$ cat config.mk
export PLATFORM = asap7
export DESIGN_NAME = sp_mem_rw_arb_flat
export DESIGN_NICKNAME = d
export VERILOG_FILES = /design/src/rtl/sp_mem_rw_arb_if.sv /design/src/rtl/sp_mem_rw_arb.sv /design/src/flat_wrapper.sv
export SDC_FILE = /design/constraint.sdc
export NUM_CORES = 1
export LEC_CHECK = 0
export ABC_AREA = 0
export BUFFER_PORTS_ARGS = -buffer_cell BUFx2_ASAP7_75t_R
export CAP_MARGIN = 15
export CORE_UTILIZATION = 60
export CORNER = WC
export CTS_BUF_LIST = BUFx4_ASAP7_75t_R
export CTS_CLUSTER_SIZE = 24
export DETAILED_ROUTE_END_ITERATION = 10
export PLACE_DENSITY = 0.9
export SKIP_LAST_GASP = 1
export SLEW_MARGIN = 5
export SYNTH_ARGS = -nofsm -noshare
export SYNTH_HDL_FRONTEND = slang
export SYNTH_SLANG_ARGS = --single-unit
$ cat constraint.sdc
# times in ps, capacitances in fF
create_clock -name clk -period 460 [get_ports clk]
set_input_delay 23 -clock clk [delete_from_list [all_inputs] [get_ports clk]]
set_output_delay 23 -clock clk [all_outputs]
set_load 1 [all_outputs]
$ cat src/rtl/sp_mem_rw_arb_if.sv
// Request/response bundle between the requesters, the arbiter and the RAM.
// The slave modport is the arbiter's view; master is the requester/RAM side.
interface sp_mem_rw_arb_if #(
  parameter int DATA_WIDTH = 32,
  parameter int ADDR_WIDTH = 8
);
  logic                  wr_valid;
  logic                  wr_ready;
  logic [ADDR_WIDTH-1:0] wr_addr;
  logic [DATA_WIDTH-1:0] wr_data;
  logic                  rd_valid;
  logic                  rd_ready;
  logic [ADDR_WIDTH-1:0] rd_addr;
  logic                  rsp_valid;
  logic                  rsp_ready;
  logic [DATA_WIDTH-1:0] rsp_data;
  logic                  mem_we;
  logic [ADDR_WIDTH-1:0] mem_addr;
  logic [DATA_WIDTH-1:0] mem_din;
  logic [DATA_WIDTH-1:0] mem_dout;

  modport slave (
    input  wr_valid, wr_addr, wr_data,
    input  rd_valid, rd_addr, rsp_ready, mem_dout,
    output wr_ready, rd_ready, rsp_valid, rsp_data,
    output mem_we, mem_addr, mem_din
  );

  modport master (
    output wr_valid, wr_addr, wr_data,
    output rd_valid, rd_addr, rsp_ready, mem_dout,
    input  wr_ready, rd_ready, rsp_valid, rsp_data,
    input  mem_we, mem_addr, mem_din
  );
endinterface

$ cat src/rtl/sp_mem_rw_arb.sv
// Write/read merge onto a single-port RAM with a 3-entry response buffer.
// SP_MEM_ARB_WR_PRIO_EN: fixed write priority instead of round-robin.
module sp_mem_rw_arb #(
  parameter int DATA_WIDTH = 32,
  parameter int ADDR_WIDTH = 8
) (
  input logic clk,
  input logic rst_n,
  sp_mem_rw_arb_if.slave bus
);

  logic [1:0] occ_q, occ_d;
  logic [1:0] wptr_q, wptr_d;
  logic [1:0] rptr_q, rptr_d;
  logic       inflight_q, inflight_d;
  logic [DATA_WIDTH-1:0] buf_q [3];

  logic [2:0] credit;
  logic       rd_elig, wr_elig;
  logic       wr_gnt, rd_gnt;
  logic       push, pop;

  // Buffer slots already owned plus the one read whose data is on mem_dout
  assign credit  = {1'b0, occ_q} + {2'b00, inflight_q};
  assign rd_elig = bus.rd_valid && (credit < 3'd3);
  assign wr_elig = bus.wr_valid;

`ifdef SP_MEM_ARB_WR_PRIO_EN
  always_comb begin
    wr_gnt = rst_n && wr_elig;
    rd_gnt = rst_n && rd_elig && !wr_elig;
  end
`else
  logic rr_rd_q, rr_rd_d;

  always_comb begin
    wr_gnt  = rst_n && wr_elig && (!rd_elig || !rr_rd_q);
    rd_gnt  = rst_n && rd_elig && (!wr_elig || rr_rd_q);
    rr_rd_d = rr_rd_q;
    if (wr_elig && rd_elig) rr_rd_d = ~rr_rd_q;
  end

  always_ff @(posedge clk or negedge rst_n) begin
    if (!rst_n) rr_rd_q <= 1'b0;
    else        rr_rd_q <= rr_rd_d;
  end
`endif

  assign bus.wr_ready = wr_gnt;
  assign bus.rd_ready = rd_gnt;
  assign bus.mem_we   = wr_gnt;
  assign bus.mem_addr = wr_gnt ? bus.wr_addr : bus.rd_addr;
  assign bus.mem_din  = bus.wr_data;

  assign push = inflight_q;
  assign pop  = bus.rsp_valid && bus.rsp_ready;

  always_comb begin
    inflight_d = rd_gnt;
    occ_d      = occ_q;
    wptr_d     = wptr_q;
    rptr_d     = rptr_q;
    if (push && !pop) occ_d = occ_q + 2'd1;
    if (pop && !push) occ_d = occ_q - 2'd1;
    if (push) wptr_d = (wptr_q == 2'd2) ? 2'd0 : wptr_q + 2'd1;
    if (pop)  rptr_d = (rptr_q == 2'd2) ? 2'd0 : rptr_q + 2'd1;
  end

  always_ff @(posedge clk or negedge rst_n) begin
    if (!rst_n) begin
      occ_q      <= 2'd0;
      wptr_q     <= 2'd0;
      rptr_q     <= 2'd0;
      inflight_q <= 1'b0;
    end else begin
      occ_q      <= occ_d;
      wptr_q     <= wptr_d;
      rptr_q     <= rptr_d;
      inflight_q <= inflight_d;
    end
  end

  // Payload needs no reset; occupancy alone qualifies it
  always_ff @(posedge clk) begin
    if (push) buf_q[wptr_q] <= bus.mem_dout;
  end

  assign bus.rsp_valid = (occ_q != 2'd0);
  assign bus.rsp_data  = buf_q[rptr_q];

endmodule

$ cat src/flat_wrapper.sv
// flat-port wrapper written by rule: the top's interface ports become plain ports
module sp_mem_rw_arb_flat 
#(
  parameter int DATA_WIDTH = 32,
  parameter int ADDR_WIDTH = 8
)
  (clk, rst_n, bus_wr_valid, bus_wr_addr, bus_wr_data, bus_rd_valid, bus_rd_addr, bus_rsp_ready, bus_mem_dout, bus_wr_ready, bus_rd_ready, bus_rsp_valid, bus_rsp_data, bus_mem_we, bus_mem_addr, bus_mem_din);
  sp_mem_rw_arb_if #(.DATA_WIDTH(DATA_WIDTH), .ADDR_WIDTH(ADDR_WIDTH)) bus_i ();
  input logic clk;
  input logic rst_n;
  input wire logic [$bits(bus_i.wr_valid)-1:0] bus_wr_valid;
  input wire logic [$bits(bus_i.wr_addr)-1:0] bus_wr_addr;
  input wire logic [$bits(bus_i.wr_data)-1:0] bus_wr_data;
  input wire logic [$bits(bus_i.rd_valid)-1:0] bus_rd_valid;
  input wire logic [$bits(bus_i.rd_addr)-1:0] bus_rd_addr;
  input wire logic [$bits(bus_i.rsp_ready)-1:0] bus_rsp_ready;
  input wire logic [$bits(bus_i.mem_dout)-1:0] bus_mem_dout;
  output wire logic [$bits(bus_i.wr_ready)-1:0] bus_wr_ready;
  output wire logic [$bits(bus_i.rd_ready)-1:0] bus_rd_ready;
  output wire logic [$bits(bus_i.rsp_valid)-1:0] bus_rsp_valid;
  output wire logic [$bits(bus_i.rsp_data)-1:0] bus_rsp_data;
  output wire logic [$bits(bus_i.mem_we)-1:0] bus_mem_we;
  output wire logic [$bits(bus_i.mem_addr)-1:0] bus_mem_addr;
  output wire logic [$bits(bus_i.mem_din)-1:0] bus_mem_din;
  assign bus_i.wr_valid = bus_wr_valid;
  assign bus_i.wr_addr = bus_wr_addr;
  assign bus_i.wr_data = bus_wr_data;
  assign bus_i.rd_valid = bus_rd_valid;
  assign bus_i.rd_addr = bus_rd_addr;
  assign bus_i.rsp_ready = bus_rsp_ready;
  assign bus_i.mem_dout = bus_mem_dout;
  assign bus_wr_ready = bus_i.wr_ready;
  assign bus_rd_ready = bus_i.rd_ready;
  assign bus_rsp_valid = bus_i.rsp_valid;
  assign bus_rsp_data = bus_i.rsp_data;
  assign bus_mem_we = bus_i.mem_we;
  assign bus_mem_addr = bus_i.mem_addr;
  assign bus_mem_din = bus_i.mem_din;
  sp_mem_rw_arb #(.DATA_WIDTH(DATA_WIDTH), .ADDR_WIDTH(ADDR_WIDTH)) u_core (.clk(clk), .rst_n(rst_n), .bus(bus_i));
endmodule
# ---- Word level (Yosys, flattened, before mapping)
# Memories as Yosys holds them, arrays and structs flattened.
# Index checks and enable logic that the tools add are counted.
# W data, S select, Z words.
dict set report word_totals {
  reg_bits 8
  in_bits 85
  ramBits 96
  wordCells 40
  out_inout_bits 76
  mem_count 1
}
dict set report classes {
  n_eq_ne 2
  mux 7
  n_reduce_logical 18
  add_sub_neg 5
  bitwise 1
  order_cmp 1
}
# name words width read_ports rd_ports_with_merged_regs write_ports line
set mem_list {}
lappend mem_list {u_core.buf_q 3 32 1 0 1 sp_mem_rw_arb.sv:16} ;# logic [DATA_WIDTH-1:0] buf_q [3];
# operator count
set ops {}
lappend ops {{$logic_and A1 B1 Y1} 9}
lappend ops {{$mux W2} 4}
lappend ops {{$mux W8} 1}
lappend ops {{$add A2 B1 Y2 const B} 3}
lappend ops {{$logic_not A1 Y1} 5}
lappend ops {{$eq A2 B2 Y1 const B} 2}
lappend ops {{$reduce_bool A2 Y1} 2}
lappend ops {{$add A2 B1 Y3} 1}
lappend ops {{$lt A3 B2 Y1 const B} 1}
lappend ops {{$logic_or A1 B1 Y1} 2}
lappend ops {{$mux W1} 2}
lappend ops {{$sub A2 B1 Y2 const B} 1}
lappend ops {{$not A1 Y1} 1}

# ---- Longest topological paths before layout
dict set report logic_depth {
  word_depth 7
  ltp_mapped 5
  mapped_depth_nobuf 3
}

# ---- Least setup slack after synthesis
# OpenSTA, ideal clock, no wires.
dict set report synth_timing {
  path_kind {register to register}
  from {reg u_core.wptr_q[0]}
  to {mem u_core.buf_q[1][15]}
  arrival_ps 292.2
  period_less_slack_ps 301.3
  path_slack_ps 158.7
  setup_ps 9.2
  stages_incl_launch_ff 5
  required_time_ps 450.8
  path_buffers 2
  cell_sequence {DFFASRHQNx1 > BUFx4f > BUFx2 > OR4x1 > OA21x2}
}
# item line
set synth_rtl {}
lappend synth_rtl {{start, declared} sp_mem_rw_arb.sv:13} ;# logic [1:0] wptr_q, wptr_d;
lappend synth_rtl {{start signal, assigned} sp_mem_rw_arb.sv:77} ;# wptr_q <= wptr_d;
lappend synth_rtl {{end, declared} sp_mem_rw_arb.sv:16}
# No word-level cell before the write port.

# ---- Final worst setup path
dict set report layout_timing {
  from {reg u_core.rptr_q[1]}
  to {out bus_rsp_data[19]}
}
dict set report layout_between {
  elab_chain_cells 1
}
# item line
set layout_rtl {}
lappend layout_rtl {{start, declared} sp_mem_rw_arb.sv:14} ;# logic [1:0] rptr_q, rptr_d;
lappend layout_rtl {{start signal, assigned} sp_mem_rw_arb.sv:78} ;# rptr_q <= rptr_d;
lappend layout_rtl {{$mem_v2 Z3 W32} --}
lappend layout_rtl {{end, declared} flat_wrapper.sv:21} ;# output wire logic [$bits(bus_i.rsp_data)-1:0] bus_rsp_data;
# Every way passes these cells.

==> flow_metrics.env <==
export IMPL_endpoint_kind="output pin"
export IMPL_ctsLongestPathBuffers=2
export IMPL_drc=0
export IMPL_nFillCells=613
export IMPL_io_pins=161
export IMPL_cts_buffers=9
export IMPL_dp_hpwl_mm=1.065
export IMPL_viasPerCell=7.443
export IMPL_reg2reg_to="u_core.buf_q[1][16]"
export IMPL_m2_length_um=538
export IMPL_status="finished, final reports clean"
export IMPL_diodes=0
export IMPL_cp_max_fo=16
export IMPL_place_area_um2=80.45
export IMPL_start_util_pct=61.72
export IMPL_reg2reg_from="u_core.wptr_q[1]"
export IMPL_synth_seq_cells=104
export IMPL_drt_total_wl_mm=1.623
export IMPL_grt_overflow=0
export IMPL_utilization_pct=68.20
export IMPL_vias=5925
export IMPL_clkLatencyLatePin_ps=96
export IMPL_cp_data_required_time_ps=437
export IMPL_firstDrtPassIters=4
export IMPL_syn_avg_cell_area_um2=0.1230
export IMPL_finalCriticalPeriod_ps=450.0
export IMPL_grt_pass1_vias=5524
export IMPL_r2r_slack_ps=31
export IMPL_grt_max_degree=67
export IMPL_core_area_um2=124.9
export IMPL_drive_above_1_share_pct=44.40
export IMPL_yosysWarningCount=1
export IMPL_hold_ws_ps=4.873
export IMPL_whs_endpoint="u_core.rr_rd_q"
export IMPL_ant_nets=0
export IMPL_cts_tree="done"
export IMPL_h_tree_depth=3
export IMPL_power_total_uw=1136
export IMPL_finalMaxSlewViolations=0
export IMPL_start_kind="register"
export IMPL_rows=41
export IMPL_cts_root_buf="BUFx4"
export IMPL_cts_sinks=104
export IMPL_p_leak_uw=0.9109
export IMPL_crit_arrival_ps=427
export IMPL_fin_cells=796
export IMPL_skew_ps=7.098
export IMPL_grt_usage_pct=11.02
export IMPL_die_h_um=13.34
export IMPL_ys_types=28
export IMPL_io_buffers=96
export IMPL_place_congestion=0.5439
export IMPL_vdd_ir_drop_max_uv=7312
export IMPL_hold_depth=3
export IMPL_rr_worst_depth=3
export IMPL_grt_pass1_wl_mm=2.629
export IMPL_slew_headroom_pct=25.58
export IMPL_m3_length_um=776
export IMPL_rsz0062_at_grt="yes"
export IMPL_die_w_um=13.34
export IMPL_synth_cells=627
export IMPL_final_cell_area_um2=85.21
export IMPL_dieArea_um2=177.8
export IMPL_synth_yosys_seq_area_share_pct=40.23
export IMPL_synthToLayoutAreaGrowth_pct=10.49
export IMPL_max_freq_mhz=2222
export IMPL_placed_cells=735
export IMPL_wl_m4_um=240
export IMPL_hold_class="input pin to register"
export IMPL_finalCritPeriodShare_pct=97.83
export IMPL_cellPowerDensity_mw_per_mm2=13330
export IMPL_timing_max_cap_violations=0
export IMPL_hold_path_startpoint="bus_wr_valid"
export IMPL_cts_clk_slew_worst_paths_ps=46
export IMPL_setup_viol=0
export IMPL_wl_per_cell_um=2.039
export IMPL_path_class="register to output pin"
export IMPL_synth_area_um2=77.11
export IMPL_drtIter0Drc=202
export IMPL_tightest_slew_ps=238.2
export IMPL_num_nets_final=794
export IMPL_hold_viol_final=0
kinds of logic (layout without fill, tap and decap cells):
logic type	count (synthesis)	in the layout	share of synthesized area, %
other	1	8	0.05672
buffers and inverters	193	273	15.69
AOI/OAI and AO/OA	177	177	24.01
xor gates and xnor gates	3	3	0.6239
and+or+nand+nor	149	149	19.38
DFF	104	104	40.23
worst max path at each step:
stage,startpoint,endpoint,slack [ps]
4_1_cts,u_core.rptr_q[1],bus_rsp_data[19],-0.4
3_5_place_dp,u_core.wptr_q[1],u_core.buf_q[1][3],45
6_report,u_core.rptr_q[1],bus_rsp_data[19],10
5_1_grt,u_core.rptr_q[1],bus_rsp_data[19],-2
3_3_place_gp,u_core.wptr_q[1],u_core.buf_q[1][30],52
2_1_floorplan,u_core.wptr_q[0],u_core.buf_q[1][15],159
cell type report:
class                   count  area, µm²  share of cell area (%)
tie cells                   8     0.3499                  0.4107
multi-input cells         329      33.94                   39.84
inverters                 103      4.593                   5.390
clock buffers               9     0.9185                   1.078
flip-flops and latches    104      31.03                   36.41
well taps                  82      2.391                   2.806
repair buffers            154      11.50                   13.50
clock inverters             7     0.4811                  0.5647
power breakdown:
part	switching (µW)	total (µW)	internal [µW]
Sequential	46.9	451	403
Combinational	277	585	307
Clock	68.5	101	32.1
routing by layer:
metal / global-route usage, % / vias up / share of wire, %
M3: 21.62 / 515 / 48
M7: 0 / - / 0
M1: - / 2277 / -
M2: 24.42 / 3030 / 33
M4: 4.296 / 91 / 15
M5: 3.664 / 12 / 4.0
M6: 0.2451 / 0 / 0.062
layout by cell type (no fill, tap or decap):
master	Yosys	layout
NAND2x1	36	36
NAND3x2	1	1
AOI21x1	1	1
XNOR2x2	2	2
TIEHIx1	1	8
BUFx4	0	9
OA21x2	64	64
AND4x1	35	35
BUFx6f	7	1
AO22x2	8	8
BUFx5	0	3
AND3x4	2	2
INVx3	2	3
AO21x1	38	38
AND3x1	9	9
INVx4	0	2
INVx2	1	6
DFFASRHQNx1	8	8
AO31x2	1	1
OR3x2	1	1
XOR2x2	1	1
INVx1	100	99
DFFHQNx1	96	96
OAI21x1	2	2
BUFx3	15	5
AO21x2	30	30
OR4x1	65	65
BUFx2	66	145
OA211x2	33	33
metrics by stage:
| step | worst slack [ps] | TNS [ps] |
|---|---|---|
| CTS | -0.4438 | -0.4438 |
| detailed placement | 44.90 | 0 |
| global route | -2.022 | -2.022 |
| finish | 9.972 | 0 |
| floorplan | 158.7 | 0 |
| global placement | 51.83 | 0 |
state kept, by name (all words and copies together), names as in the netlist:
register           count
u_core.inflight_q      1
u_core.rr_rd_q         1
u_core.rptr_q          2
u_core.occ_q           2
u_core.wptr_q          2
u_core.buf_q          96
cells in the mapped netlist (all sizes together):
cell | count | share of area (%)
BUF | 90 | 9.8
INV | 103 | 5.9
AO31 | 1 | 0.30
DFFASRHQN | 8 | 3.9
XOR2 | 1 | 0.21
AOI21 | 1 | 0.15
AND4 | 35 | 4.6
AO21 | 68 | 8.3
NAND2 | 36 | 4.1
OA211 | 33 | 5.0
OA21 | 64 | 8.5
TIEHI | 1 | 0.057
OR4 | 65 | 8.6
AND3 | 11 | 1.6
OR3 | 1 | 0.13
NAND3 | 1 | 0.38
XNOR2 | 2 | 0.42
DFFHQN | 96 | 36
AO22 | 8 | 1.5
OAI21 | 2 | 0.30
worst max-delay path, cell delays in order, from the launching register on:
cell,delay (ps)
DFFASRHQNx1,129
BUFx3,61
OA211x2,67
AO21x1,37
BUFx2,32
what timing repair did:
item / in CTS / in global routing
gates cloned: 0 / 0
hold endpoints to repair: 72 / 0
hold buffers: 39 / 0
setup endpoints to repair: 28 / 40
gates resized for setup: 1 / 6
setup buffers: 1 / 5
Note: power is estimated with default switching activity, not from simulation.
